`src/rtl/cpu_types_pkg.sv`:
```
// cpu_types_pkg: shared CPU word/opcode types plus the fetch unit state encoding.
package cpu_types_pkg;
   typedef logic [31:0] word_t;
   typedef logic [5:0]  opcode_t;
   localparam opcode_t HALT = 6'h3F;
   typedef enum logic [1:0] {FETCH, BUFFERED, HALTED} fetch_state_t;
   function automatic logic is_halt(input word_t w);
      return w[31:26] == HALT;
   endfunction
endpackage

```
`src/rtl/fetch_unit.sv`:
```
// fetch_unit: IF stage with IF/ID register, one-entry stall buffer and HALT detection.
module fetch_unit
   import cpu_types_pkg::*;
(
   input  logic  CLK,
   input  logic  nRST,
   input  word_t imem_addr,
   input  logic  ihit,
   input  word_t imemload,
   input  logic  stall,
   input  logic  flush,
   output logic  iREN,
   output word_t iaddr,
   output logic  pc_halt,
   output logic  if_valid,
   output word_t if_instr,
   output word_t if_npc
);
   fetch_state_t state_q, state_d;
   logic  if_valid_q, if_valid_d;
   word_t if_instr_q, if_instr_d, if_npc_q, if_npc_d;
   word_t hold_instr_q, hold_instr_d, hold_npc_q, hold_npc_d;
   word_t npc;
   assign npc      = imem_addr + 32'd4;
   assign iaddr    = imem_addr;
   assign iREN     = nRST && state_q == FETCH;
   // A hit in FETCH lets the PC advance even if the word lands in the stall buffer.
   assign pc_halt  = !nRST || (!flush && !(state_q == FETCH && ihit));
   assign if_valid = if_valid_q;
   assign if_instr = if_instr_q;
   assign if_npc   = if_npc_q;
   always_comb begin
      state_d      = state_q;
      if_valid_d   = if_valid_q;
      if_instr_d   = if_instr_q;
      if_npc_d     = if_npc_q;
      hold_instr_d = hold_instr_q;
      hold_npc_d   = hold_npc_q;
      if (flush) begin
         state_d      = FETCH;
         if_valid_d   = 1'b0;
         if_instr_d   = '0;
         if_npc_d     = '0;
         hold_instr_d = '0;
         hold_npc_d   = '0;
      end else begin
         case (state_q)
            FETCH: begin
               if (ihit && !stall) begin
                  if_valid_d = 1'b1;
                  if_instr_d = imemload;
                  if_npc_d   = npc;
                  state_d    = is_halt(imemload) ? HALTED : FETCH;
               end else if (ihit) begin
                  hold_instr_d = imemload;
                  hold_npc_d   = npc;
                  state_d      = BUFFERED;
               end else if (!stall) begin
                  if_valid_d = 1'b0;
               end
            end
            BUFFERED: begin
               if (!stall) begin
                  if_valid_d = 1'b1;
                  if_instr_d = hold_instr_q;
                  if_npc_d   = hold_npc_q;
                  state_d    = is_halt(hold_instr_q) ? HALTED : FETCH;
               end
            end
            default: ;
         endcase
      end
   end
   always_ff @(posedge CLK or negedge nRST) begin
      if (!nRST) begin
         state_q      <= FETCH;
         if_valid_q   <= 1'b0;
         if_instr_q   <= '0;
         if_npc_q     <= '0;
         hold_instr_q <= '0;
         hold_npc_q   <= '0;
      end else begin
         state_q      <= state_d;
         if_valid_q   <= if_valid_d;
         if_instr_q   <= if_instr_d;
         if_npc_q     <= if_npc_d;
         hold_instr_q <= hold_instr_d;
         hold_npc_q   <= hold_npc_d;
      end
   end
endmodule

```
`config.mk`:
```
export PLATFORM = asap7
export DESIGN_NAME = fetch_unit
export DESIGN_NICKNAME = d
export VERILOG_FILES = /design/src/rtl/cpu_types_pkg.sv /design/src/rtl/fetch_unit.sv
export SDC_FILE = /design/constraint.sdc
export NUM_CORES = 1
export LEC_CHECK = 0
export ABC_CLOCK_PERIOD_IN_PS = 580
export BUFFER_PORTS_ARGS = -buffer_cell BUFx2_ASAP7_75t_R
export CELL_PAD_IN_SITES_DETAIL_PLACEMENT = 1
export CELL_PAD_IN_SITES_GLOBAL_PLACEMENT = 2
export CORE_MARGIN = 1.2
export CORE_UTILIZATION = 25
export CORNER = TC
export DETAILED_ROUTE_END_ITERATION = 8
export GPL_TIMING_DRIVEN = 0
export PLACE_DENSITY = 0.58
export SETUP_SLACK_MARGIN = 2.0
export SLEW_MARGIN = 25
export SYNTH_ARGS = -nofsm -noshare
export SYNTH_HDL_FRONTEND = slang
export SYNTH_SLANG_ARGS = --single-unit
```
`constraint.sdc`:
```
# times in ps, capacitances in fF
create_clock -name CLK -period 580 [get_ports CLK]
set_input_delay 29 -clock CLK [delete_from_list [all_inputs] [get_ports CLK]]
set_output_delay 29 -clock CLK [all_outputs]
set_load 1 [all_outputs]
```
-- Word level (Yosys, flattened, before mapping)
Index checks and enable logic that the tools add are counted.
- $add $sub $neg: 1
- equality and inequality tests: 9
- muxes and demuxes: 29
- reduce and logical (&&, ||, !) cells: 17
- operators by type and width (kind ; count):
    $mux W32 ; 14
    $pmux W32 S2 ; 2
    $add A32 B3 Y32 const B ; 1
    $eq A6 B6 Y1 const B ; 2
    $mux W2 ; 6
    $ne A4 B3 Y1 const B ; 3
    $reduce_and A3 Y1 ; 3
    $mux W1 ; 5
    $logic_and A1 B1 Y1 ; 4
    $logic_not A1 Y1 ; 4
    $pmux W2 S2 ; 1
    $reduce_and A4 Y1 ; 1
    $reduce_bool A2 Y1 ; 2
    $ne A3 B2 Y1 const B ; 1
    $ne A3 B3 Y1 const B ; 1
    $reduce_bool A3 Y1 ; 1
    $eq A2 B1 Y1 const B ; 1
    $logic_not A2 Y1 ; 1
    $ne A2 B2 Y1 const B ; 1
    $pmux W1 S2 ; 1
    $logic_or A1 B1 Y1 ; 1
- bits in registers: 131
- input port bits: 69
- output and inout bits: 99
- word-level logic and storage cells: 62

-- Logic depth before layout (Yosys ltp)
Gate-level depths: netlist (run 1).
- depth in word-level cells: 5
- mapped depth: 7
- depth with buffers taken out: 5

-- Worst setup path before layout (run 1)
OpenSTA, ideal clock, no wires.
- kind: register to register
- from: register state_q[0]
- to: register if_instr_q[4] (netlist: if_instr[4])
- setup time: 27.4 ps
- data arrival time: 246.4 ps
- data required time: 552.6 ps
- path slack: 306.2 ps
- stages on the path, launching flop included: 8
- path buffers: 3
- period minus slack after synthesis: 273.8 ps
- cell sequence: DFFASRHQNx1 > BUFx3 > INVx1 > OA211x2 > OR2x2 > BUFx3 > BUFx3 > OAI22x1
- word-level cells in the longest chain between the ends: 3
- elaborated cells on any way between the ends: 8
- those cells by class: 3 x eq/ne; 2 x mux; 3 x reduce/logical
- ends and longest elaborated chain (item ; line ; RTL):
    from (decl) ; fetch_unit.sv:19 ; fetch_state_t state_q, state_d;
    from (signal assigned) ; fetch_unit.sv:83 ; state_q <= state_d;
    $eq A2 B1 Y1 / $logic_not A2 Y1 (equally long branches) ; fetch_unit.sv:47 ; case (state_q)
    $ne A3 B3 Y1 (no source line), or another cell as far along ; - ;
    $reduce_and A3 Y1 (no source line) / $mux W32 (equally long branches) ; - ;
    to (signal assigned) ; fetch_unit.sv:85 ; if_instr_q <= if_instr_d;
    to (decl) ; fetch_unit.sv:21 ; word_t if_instr_q, if_instr_d, if_npc_q, if_npc_d;
Several ways; a longest one is shown, not always the timed one.
A chain may end at the register's enable or synchronous reset.

-- Worst setup path in the final report (run 1)
- from: register state_q[0]
- to: register hold_instr_q[13]
- word-level cells in the longest chain between the ends: 3
- ends and longest elaborated chain (item ; line ; RTL):
    $logic_not A2 Y1 ; fetch_unit.sv:47 ;
    $reduce_bool A2 Y1 (no source line) ; - ;
    $reduce_and A3 Y1 (no source line) ; - ;
    to (signal assigned) ; fetch_unit.sv:87 ; hold_instr_q <= hold_instr_d;
    to (decl) ; fetch_unit.sv:22 ; word_t hold_instr_q, hold_instr_d, hold_npc_q, hold_npc_d;
No other way between the ends.

==> key figures, run 1 <==
Final layout
  – Share of cells above drive strength 1: 0.4100
  – Most frequent cells in the layout: BUFx2 (401), DFFASRHQNx1 (131), TIEHIx1 (131)
  – # diodes: 0
  – # nets final: around 1300
  – Fin cells: around 1400
  – Commonest non-fill, non-tap cell in the layout: BUFx2
  – Area grow syn2layout: 37.95%

Routing
  – Post-route ant nets: 0
  – Aggregate routed wire length: approximately 3300 um
  – Routed WL per cell: 2.373 um
  – Total number of vias: about 8700
  – Post-DR vias/cell: about 6.3
  – Residual DRC: 0
  – Initial DRC Count: 183
  – Drt pass-1 iters: 3

Timing
  – Relative slew margins: 0.7089
  – Max Clock Skew: 7.320 ps
  – Hold Fails Final Rpt: 0
  – Worst-Margin Slew: 93.16 ps
  – Max Freq: 3167 MHz
  – Final cycle utilization of the critical path: 0.5443
  – Final Slew Violations: 0
  – Setup Total Neg Slack: 0 ps
  – Final setup vio count: 0
  – Unrepaired setup endpoints after global routing: false
  – Fin crit period: 315.7 ps

Place
  – IO Port Bufs: 165
  – Post-detail-place hpwl: 2387 um
  – Routability congestion estimate: ~0.54
  – Inst Count DP: 1190

Die
  – Core ar.: about 420 sq um
  – Die area: approximately 530 sq um
  – Starting Density: 0.2555
  – Die height: 23.01 um
  – Die W: 23.01 um
  – IO Count: approximately 170
  – # rows: 75

Synthesis
  – Sequential fraction of the synthesis area: 0.4678
  – Number of distinct library cells after synthesis: 34
  – Warnings, synthesis: 1
  – Mapped Cells: 743
  – Synth Register Bits: 131
  – Synth Area per Inst: 0.1429 sq um
  – Synth Cell Area: roughly 110 sq um

Clocking
  – Clock Latency Late Sink: 88 ps
  – Post-CTS sizing: 0
  – TritonCTS clock tree: built
  – CTS HTree Levels: 4
  – Reg clk slew, reported paths: 17 ps
  – CTS Root Cell: BUFx4
  – # hold bufs at CTS: around 150
  – Worst-case clock buffer depth: 2
  – Post-CTS Setup Bufs: 0
  – CTS Sinks: about 130
  – Total CTS buffers: 17

Critical path
  – Reg2reg path depth: 8
  – Startpoint Class: flip-flop
  – Flop2flop setup slack: 264 ps
  – Worst path top cell family by delay: buffers and inverters
  – Reg2Reg Launch Point: state_q[0]
  – RR Endpoint: hold_instr_q[13]
  – CP most frequent cell: BUFx2
  – Crit path capture type: flip-flop
  – Number of cells on the critical path: 8
  – CP required: 647 ps
  – WP buf/inv: 4
  – Critical Path Max Stage Delay: 55 ps
  – Kind of critical path: flip-flop to flip-flop
  – Max FO, Critical Path: 10
  – CP Cell Sequence: BUFx3 > AND3x1 > NAND2x1 > NOR2x1 > BUFx2 > BUFx2 > AO22x1 > BUFx2
  – CP Data Arrival Time: 383 ps
  – Slowest-stage cell, CP: DFFASRHQNx1

Power and ir drop
  – Reg power frac: 0.322
  – Comb power frac: 0.233
  – Sw Pwr: 0.0002004 W
  – Pleak: 101.6 nW
  – Power, Total: 0.0006266 W
  – Internal power: 0.0004262 W
  – Peak VDD IR: 1.754 mV
  – Pwr dens: around 4300 nW/um^2
  – Switch share: 0.3198
  – Clock share of power: 0.444

Worst hold path
  – Worst Hold Endpoint: if_instr[6]
  – Hold Crit Class: primary input to flip-flop
  – Min-delay src: imemload[6]
  – Hold Path Stages: 5

Run status
  – Run status: finished, final reports clean

GRT
  – Global-route wire length before repair: 4948 um
  – Largest net degree at the start of global routing: around 50
  – Overflow after GRT: 0
  – Total track usage: 0.07527
  – Vias in the first global route: 8586

Job
  – MaxCap Viol Count: 0
## tightest hold or removal path, delay by kind of cell
family,cells,cell delay [ps]
buffers and inverters,2,34
AO/OA/AOI/OAI,2,30
AND/OR/NAND/NOR,1,11
## cell families (layout without fill, tap and decap cells)
kind of cell | count (synthesis) | after routing | synth area share
buffers and inverters | 209 | 570 | 0.1101
XOR/XNOR | 21 | 21 | 0.03186
AND/OR/NAND/NOR | 187 | 187 | 0.1656
other | 1 | 131 | 0.0004120
flip-flops | 131 | 131 | 0.4678
AO/OA/AOI/OAI | 194 | 194 | 0.2241
## power groups by stage
stage | Combinational (W) | Clock (W) | Sequential, W
6_report | 0.000146 | 0.000279 | 0.000202
4_1_cts | 0.000146 | 0.000284 | 0.000202
2_1_floorplan | 0.0000786 | 0 | 0.000205
3_3_place_gp | 0.000127 | 0 | 0.000206
5_1_grt | 0.000156 | 0.000294 | 0.000203
3_5_place_dp | 0.000129 | 0 | 0.000206
## through the flow
stage          instance area, sq um  setup slack (ps)  hold WS (ps)  utilization
4_1_cts                       145.0             260.8       0.04829       0.3488
3_3_place_gp                  128.2             127.0         45.54       0.3086
2_1_floorplan                 111.8             306.2         7.837            -
6_report                      146.4             264.3         3.324       0.3524
3_5_place_dp                  129.2             270.4         45.83       0.3108
5_1_grt                       146.4             246.8        0.4307       0.3524
## cells in the mapped netlist (all sizes together)
| cell | instances | area [sq um] |
|---|---|---|
| AND2 | 14 | 1.225 |
| AND3 | 23 | 2.012 |
| AND4 | 23 | 2.435 |
| AND5 | 7 | 1.166 |
| AO21 | 50 | 4.374 |
| AO211 | 1 | 0.2333 |
| AO22 | 43 | 5.686 |
| AO221 | 1 | 0.1458 |
| AO222 | 5 | 0.8748 |
| AO32 | 21 | 2.449 |
| AOI21 | 10 | 1.166 |
| BUF | 82 | 6.138 |
| DFFASRHQN | 131 | 49.66 |
| INV | 127 | 5.555 |
| NAND2 | 59 | 5.161 |
| NAND3 | 3 | 0.4811 |
| NOR2 | 5 | 0.4374 |
| OA21 | 7 | 0.7144 |
| OA211 | 1 | 0.1166 |
| OA31 | 1 | 0.2187 |
| OAI21 | 2 | 0.2333 |
| OAI22 | 52 | 7.582 |
| OR2 | 3 | 0.2624 |
| OR3 | 48 | 4.199 |
| OR4 | 2 | 0.2041 |
| TIEHI | 1 | 0.04374 |
| XNOR2 | 15 | 2.406 |
| XOR2 | 6 | 0.9769 |
## per-layer routing
layer,part of all wire,up-vias,wire length (um),GRT usage
M1,-,3350,-,-
M4,0.065,79,215,0.02742
M5,0.022,0,71,0.01517
M2,0.44,4962,1436,0.1768
M3,0.48,338,1560,0.1480
M6,0,0,0,0
M7,0,-,0,0
## state kept, by name, indices dropped and copies added, names as in the netlist
name / cells
hold_npc_q: 32
state_q: 2
if_valid: 1
hold_instr_q: 32
if_instr: 32
if_npc: 32
## cell type report
cell class,instances,area (sq um)
clock inverters,7,0.5249
inverters,127,5.555
clock buffers,25,4.622
tie cells,131,5.730
multi-input cells,402,44.76
flip-flops and latches,131,49.66
plain buffers,82,6.138
fillers,2532,269.1
repair buffers,329,25.08
well taps,150,4.374
## worst max-delay path by stage
stage | slack, ps | start | to
after floorplan | 306 | state_q[0] | if_instr[4]
after global routing | 247 | state_q[0] | hold_instr_q[14]
final | 264 | state_q[0] | hold_instr_q[13]
after detailed placement | 270 | state_q[0] | if_instr[6]
after global placement | 127 | nRST | pc_halt
after CTS | 261 | state_q[0] | hold_instr_q[12]
No activity file was read; power rests on OpenSTA's default activity.
==> inputs of run 2 (changes only) <==
--- a/config.mk
+++ b/config.mk
@@ -5,7 +5,8 @@
 export SDC_FILE = /design/constraint.sdc
 export NUM_CORES = 1
 export LEC_CHECK = 0
-export ABC_CLOCK_PERIOD_IN_PS = 580
+export ABC_AREA = 1
+export ABC_CLOCK_PERIOD_IN_PS = 300
 export BUFFER_PORTS_ARGS = -buffer_cell BUFx2_ASAP7_75t_R
 export CELL_PAD_IN_SITES_DETAIL_PLACEMENT = 1
 export CELL_PAD_IN_SITES_GLOBAL_PLACEMENT = 2
==> constraint.sdc (replaced) <==
# times in ps, capacitances in fF
create_clock -name CLK -period 300 [get_ports CLK]
set_input_delay 15 -clock CLK [delete_from_list [all_inputs] [get_ports CLK]]
set_output_delay 15 -clock CLK [all_outputs]
set_load 1 [all_outputs]
==> key figures, run 2 <==
Die
  – Die W: approximately 24 um
  – IO Count: 168
  – Die area: 588.6 sq um
  – # rows: 80
  – Core ar.: 471.2 sq um
  – Die height: 24.26 um
  – Starting Density: 0.2536

Routing
  – Aggregate routed wire length: 3529 um
  – Post-route ant nets: 0
  – Post-DR vias/cell: about 5.9
  – Initial DRC Count: 91
  – Drt pass-1 iters: 4
  – Residual DRC: 0
  – Routed WL per cell: 2.259 um
  – Total number of vias: 9290

Critical path
  – CP Cell Sequence: BUFx6f > INVx4 > OA21x2 > OA21x2 > INVx3 > NAND2x2 > BUFx12f > BUFx12f > AO22x2
  – CP Data Arrival Time: roughly 350 ps
  – CP required: 358 ps
  – Startpoint Class: flip-flop
  – WP buf/inv: 5
  – Slowest-stage cell, CP: DFFASRHQNx1
  – Worst path top cell family by delay: buffers and inverters
  – Critical Path Max Stage Delay: 59 ps
  – RR Endpoint: if_instr[31]
  – Max FO, Critical Path: 10
  – Flop2flop setup slack: roughly 7 ps
  – Kind of critical path: flip-flop to flip-flop
  – Reg2Reg Launch Point: state_q[1]
  – Reg2reg path depth: 9
  – Crit path capture type: flip-flop

Final layout
  – Most frequent cells in the layout: BUFx2 (381), NAND2x1 (155), INVx1 (141)
  – Share of cells above drive strength 1: 0.4066
  – Multi-input gate area: around 56 sq um
  – # nets final: 1458
  – # diodes: 0
  – FF/Latch Area: 49.66 sq um
  – Commonest non-fill, non-tap cell in the layout: BUFx2
  – Area grow syn2layout: 36.30%
  – # fillers: 2879

Timing
  – Fin crit period: 292.8 ps
  – Max Freq: 3415 MHz
  – Unrepaired setup endpoints after global routing: true
  – Relative slew margins: 0.5538
  – Setup WS post-layout: 7.162 ps
  – Hold Slack: between 2 and 3 ps
  – Max Clock Skew: 6.056 ps
  – Hold Fails Final Rpt: 0
  – Final Slew Violations: 0
  – Final cycle utilization of the critical path: 0.9761
  – Worst-Margin Slew: 142.8 ps
  – Final setup vio count: 0

Run status
  – Run status: finished, final reports clean

Power and ir drop
  – Pwr dens: 10040 nW/um^2
  – Reg power frac: 0.296
  – Power, Total: 0.001635 W
  – Clock share of power: 0.429
  – Switch share: 0.3303
  – Peak VDD IR: 4.696 mV
  – Comb power frac: 0.275
  – Internal power: 0.001095 W
  – Pleak: about 120 nW
  – Sw Pwr: 0.0005402 W

Worst hold path
  – Hold Crit Class: primary input to flip-flop
  – Worst Hold Endpoint: hold_npc_q[26]
  – Min-delay src: imem_addr[26]
  – Hold Path Stages: 6

Clocking
  – TritonCTS clock tree: built
  – Reg clk slew, reported paths: 13 ps
  – Total CTS buffers: 17
  – CTS Root Cell: BUFx8
  – CTS Sinks: 131
  – CTS HTree Levels: 4
  – Worst-case clock buffer depth: 2
  – Clock Latency Late Sink: 80 ps

Synthesis
  – Sequential fraction of the synthesis area: 0.4156
  – Synth Area per Inst: 0.1328 sq um
  – Top_reg_cell synth: DFFASRHQNx1
  – Synthesized-area fraction occupied by adder cells: 0
  – Synth Register Bits: 131
  – Top cells by count, synth: NAND2x1 (156), INVx1 (141), DFFASRHQNx1 (131)
  – Number of distinct library cells after synthesis: 32
  – Simple-Gate Fraction of Synth Area: 0.2317
  – Synth area leaders: DFFASRHQNx1 (42%), NAND2x1 (11%), OAI21x1 (7.5%), NOR2x1 (6.6%), INVx1 (5.2%)
  – Warnings, synthesis: 1
  – Post-synth ARST share: 1.000
  – Top-area cell type share of the netlist area: 0.4156
  – Synth Cell Area: roughly 120 sq um
  – Compound-gate portion of the synthesized area: 0.2117
  – Largest area contributor in the netlist: DFFASRHQNx1
  – Mapped Cells: 900
  – Largest family of logic cells by synthesized area: simple AND/OR/NAND/NOR gates
  – Most frequent cell after synthesis: NAND2x1
  – XOR/XNOR Fraction of Synth Area: 0.02148

Place
  – Routability congestion estimate: 0.5222
  – Worst slack at placement: -6.434 ps
  – Post-detail-place hpwl: about 2600 um
  – IO Port Bufs: 166

GRT
  – Largest net degree at the start of global routing: 57
  – Overflow after GRT: 0
  – Vias in the first global route: 9259
  – Total track usage: 0.07254
  – Global-route wire length before repair: 5268 um

Job
  – MaxCap Viol Count: 0
-- run 2: changes by cell type in the layout (fill, tap and decap cells not counted), sizes merged, moves of 22 or more --
| cell | previous run | this run |
|---|---|---|
| INV | 134 | 156 |
| NAND2 | 59 | 158 |
| OA211 | 1 | 32 |
| OAI21 | 2 | 77 |
| OR3 | 48 | 1 |
| AO22 | 43 | 1 |
| OAI22 | 52 | 19 |
| OA21 | 7 | 36 |
| NOR2 | 5 | 92 |
-- run 2: through the flow --
stage,TNS [ps],instances,utilization,cell area [sq um]
floorplan,0,1030,-,125.2
finish,0,1562,0.3456,162.9
detailed placement,-69.68,1358,0.3032,142.9
global placement,-371.1,1356,0.3012,141.9
global route,-8.008,1562,0.3456,162.9
CTS,0,1560,0.3444,162.3
-- run 2: tightest hold or removal path, stage by stage --
cell     delay (ps)
BUFx2            15
BUFx2            22
INVx1            11
OAI21x1          10
NAND2x1          12
OAI21x1          10
-- run 2: power groups by stage --
stage                     sequential, W  combinational, W  clock [W]
final                          0.000485          0.000449   0.000701
after floorplan                0.000488          0.000280          0
after global routing           0.000489          0.000480   0.000733
after detailed placement       0.000492          0.000414          0
after global placement         0.000493          0.000410          0
after CTS                      0.000486          0.000454   0.000713
-- run 2: what timing repair did --
item,CTS,global route
setup buffers,2,1
cloned,0,1
setup endpoints to repair,64,52
gates resized for setup,2,6
endpoints found under the hold margin,205,0
pin swaps,0,3
hold buffers,169,0
-- run 2: cell families after synthesis --
family                    Yosys count
xor gates and xnor gates           16
DFF                               131
other                               1
and+or+nand+nor                   301
buffers and inverters             223
AOI/OAI and AO/OA                 228
-- run 2: worst max-delay path by stage --
| stage | from | to | cells after the start |
|---|---|---|---|
| 2_1_floorplan | state_q[0] | if_npc[16] | 9 |
| 3_3_place_gp | nRST | iREN | 3 |
| 3_5_place_dp | state_q[0] | if_npc[19] | 9 |
| 4_1_cts | state_q[1] | if_npc[31] | 8 |
| 5_1_grt | state_q[1] | if_npc[31] | 10 |
| 6_report | state_q[1] | if_instr[31] | 9 |
-- run 2: area by class of cell --
cell class | instances | share of cell area
buffer | 76 | 0.04790
clock buffer | 22 | 0.03706
clock inverter | 10 | 0.005461
inverter | 146 | 0.04002
multi-input combinational | 545 | 0.3414
sequential | 131 | 0.3049
tap | 160 | 0.02865
tie | 131 | 0.03518
timing repair buffer | 341 | 0.1594
-- run 2: metal layers --
layer	wire length [um]	global-route usage
M7	0	0
M6	0	0
M5	85	0.01456
M4	201	0.02449
M3	1742	0.1500
M2	1500	0.1638
==> inputs of run 3 (changes only) <==
--- a/config.mk
+++ b/config.mk
@@ -13,6 +13,7 @@
 export CORE_MARGIN = 1.2
 export CORE_UTILIZATION = 25
 export CORNER = TC
+export CTS_BUF_LIST = BUFx8_ASAP7_75t_R
 export DETAILED_ROUTE_END_ITERATION = 8
 export GPL_TIMING_DRIVEN = 0
 export PLACE_DENSITY = 0.58
==> key figures, run 3 (synthesized netlist as in run 2, its figures left out) <==
GRT
  – Largest net degree at the start of global routing: 57
  – Total track usage: 0.07027
  – Global-route wire length before repair: 5083 um
  – Overflow after GRT: 0
  – Vias in the first global route: 8909

Power and ir drop
  – Peak VDD IR: about 3.5 mV
  – Comb power frac: 0.318
  – Switch share: 0.3627
  – Pleak: roughly 110 nW
  – Sw Pwr: 0.0004930 W
  – Clock share of power: 0.327
  – Reg power frac: 0.355
  – Internal power: 0.0008663 W
  – Pwr dens: just under 9000 nW/um^2

Routing
  – Routed WL per cell: 2.257 um
  – Post-route ant nets: 0
  – Aggregate routed wire length: 3372 um
  – Total number of vias: 8931
  – Initial DRC Count: roughly 80
  – Post-DR vias/cell: 5.978
  – Residual DRC: 0
  – Drt pass-1 iters: 4

Job
  – MaxCap Viol Count: 0

Critical path
  – CP Data Arrival Time: around 340 ps
  – CP required: around 350 ps
  – Startpoint Class: flip-flop
  – Crit path capture type: flip-flop
  – Max FO, Critical Path: 10
  – Kind of critical path: flip-flop to flip-flop

Place
  – Routability congestion estimate: 0.5222
  – Post-detail-place hpwl: 2563 um
  – IO Port Bufs: ~170
  – Inst Count DP: 1358

Die
  – Die area: ~600 sq um
  – # rows: 80
  – Core ar.: roughly 470 sq um
  – Starting Density: 0.2536
  – IO Count: between 150 and 200
  – Die height: 24.26 um
  – Die W: 24.26 um

Clocking
  – TritonCTS clock tree: built
  – Total CTS buffers: 17
  – Reg clk slew, reported paths: approximately 17 ps
  – Clock Latency Late Sink: 65 ps
  – CTS Sinks: around 130
  – CTS Root Cell: BUFx8
  – Worst-case clock buffer depth: 2
  – CTS HTree Levels: 4

Timing
  – Worst-Margin Slew: between 100 and 150 ps
  – Hold Fails Final Rpt: 0
  – Max Clock Skew: 4.417 ps
  – Final Slew Violations: 0
  – Fin crit period: 292.2 ps
  – Final setup vio count: 0
  – Max Freq: about 3400 MHz
  – Unrepaired setup endpoints after global routing: true
  – Setup Total Neg Slack: 0 ps
  – Final cycle utilization of the critical path: 0.9741
  – Relative slew margins: 0.5549

Final layout
  – # nets final: around 1400
  – # diodes: 0
  – Commonest non-fill, non-tap cell in the layout: BUFx2
  – Most frequent cells in the layout: BUFx2 (311), NAND2x1 (156), INVx1 (143)
  – Share of cells above drive strength 1: 0.3741
  – Fin cells: roughly 1500
  – Area grow syn2layout: 29.69%

Run status
  – Run status: finished, final reports clean

Worst hold path
  – Hold Crit Class: primary input to flip-flop
run 3: worst paths after layout:
check	start	end	slack [ps]	depth (start not counted)
max in group asynchronous	nRST	hold_npc_q[6]	194	6
worst max-delay path	state_q[1]	if_npc[31]	8	10
worst max register to register	state_q[1]	if_npc[31]	8	10
min in group asynchronous	nRST	if_instr[6]	8	5
worst min register to register	hold_instr_q[26]	hold_instr_q[26]	57	1
worst min-delay path	imem_addr[12]	if_npc[12]	5	4
run 3: power groups by stage:
stage | Combinational [W] | Sequential, W | Clock [W]
2_1_floorplan | 0.000280 | 0.000488 | 0
3_3_place_gp | 0.000410 | 0.000493 | 0
3_5_place_dp | 0.000414 | 0.000492 | 0
4_1_cts | 0.000439 | 0.000484 | 0.000457
5_1_grt | 0.000462 | 0.000487 | 0.000476
6_report | 0.000432 | 0.000483 | 0.000445
run 3: what timing repair did:
item	in CTS	in global routing
resized for setup	2	6
pin swaps	0	2
setup buffers	2	1
endpoints found under the hold margin	160	0
setup endpoints to repair	58	29
hold buffers	101	0
run 3: routing by layer:
metal	vias up	wire length (um)	global-route usage
M1	3507	-	-
M2	5023	1465	0.1606
M3	303	1627	0.1423
M4	98	188	0.02469
M5	0	90	0.01504
M6	0	0	0
M7	-	0	0
run 3: layout make-up:
cell class                      count  area (sq um)
Buffer                             77         7.917
Clock buffer                       18         3.149
Clock inverter                     14         1.094
Fill cell                        2821         316.3
Inverter                          146         6.517
Multi-Input combinational cell    545         55.55
Sequential cell                   131         49.66
Tap cell                          160         4.666
Tie cell                          131         5.730
Timing Repair Buffer              272         20.67
run 3: through the flow:
step / hold slack (ps) / worst slack [ps] / utilization / total power (W) / cell area, sq um
5_1_grt: 1.228 / -0.4897 / 0.3288 / 0.001424 / 155.0
6_report: 5.103 / 7.761 / 0.3288 / 0.001359 / 155.0
2_1_floorplan: -6.163 / 30.99 / - / 0.0007687 / 125.2
3_5_place_dp: 14.96 / -6.434 / 0.3032 / 0.0009062 / 142.9
4_1_cts: 0.9536 / 2.827 / 0.3283 / 0.001380 / 154.7
3_3_place_gp: 35.65 / -122.0 / 0.3012 / 0.0009027 / 141.9
run 3: critical path: stages (launching register included):
cell         delay [ps]
DFFASRHQNx1          61
BUFx6f               27
INVx4                11
OA21x2               25
OA21x2               31
INVx3                13
NAND2x2              20
BUFx12f              28
BUFx12f              23
NAND2x1              12
OAI21x1               9
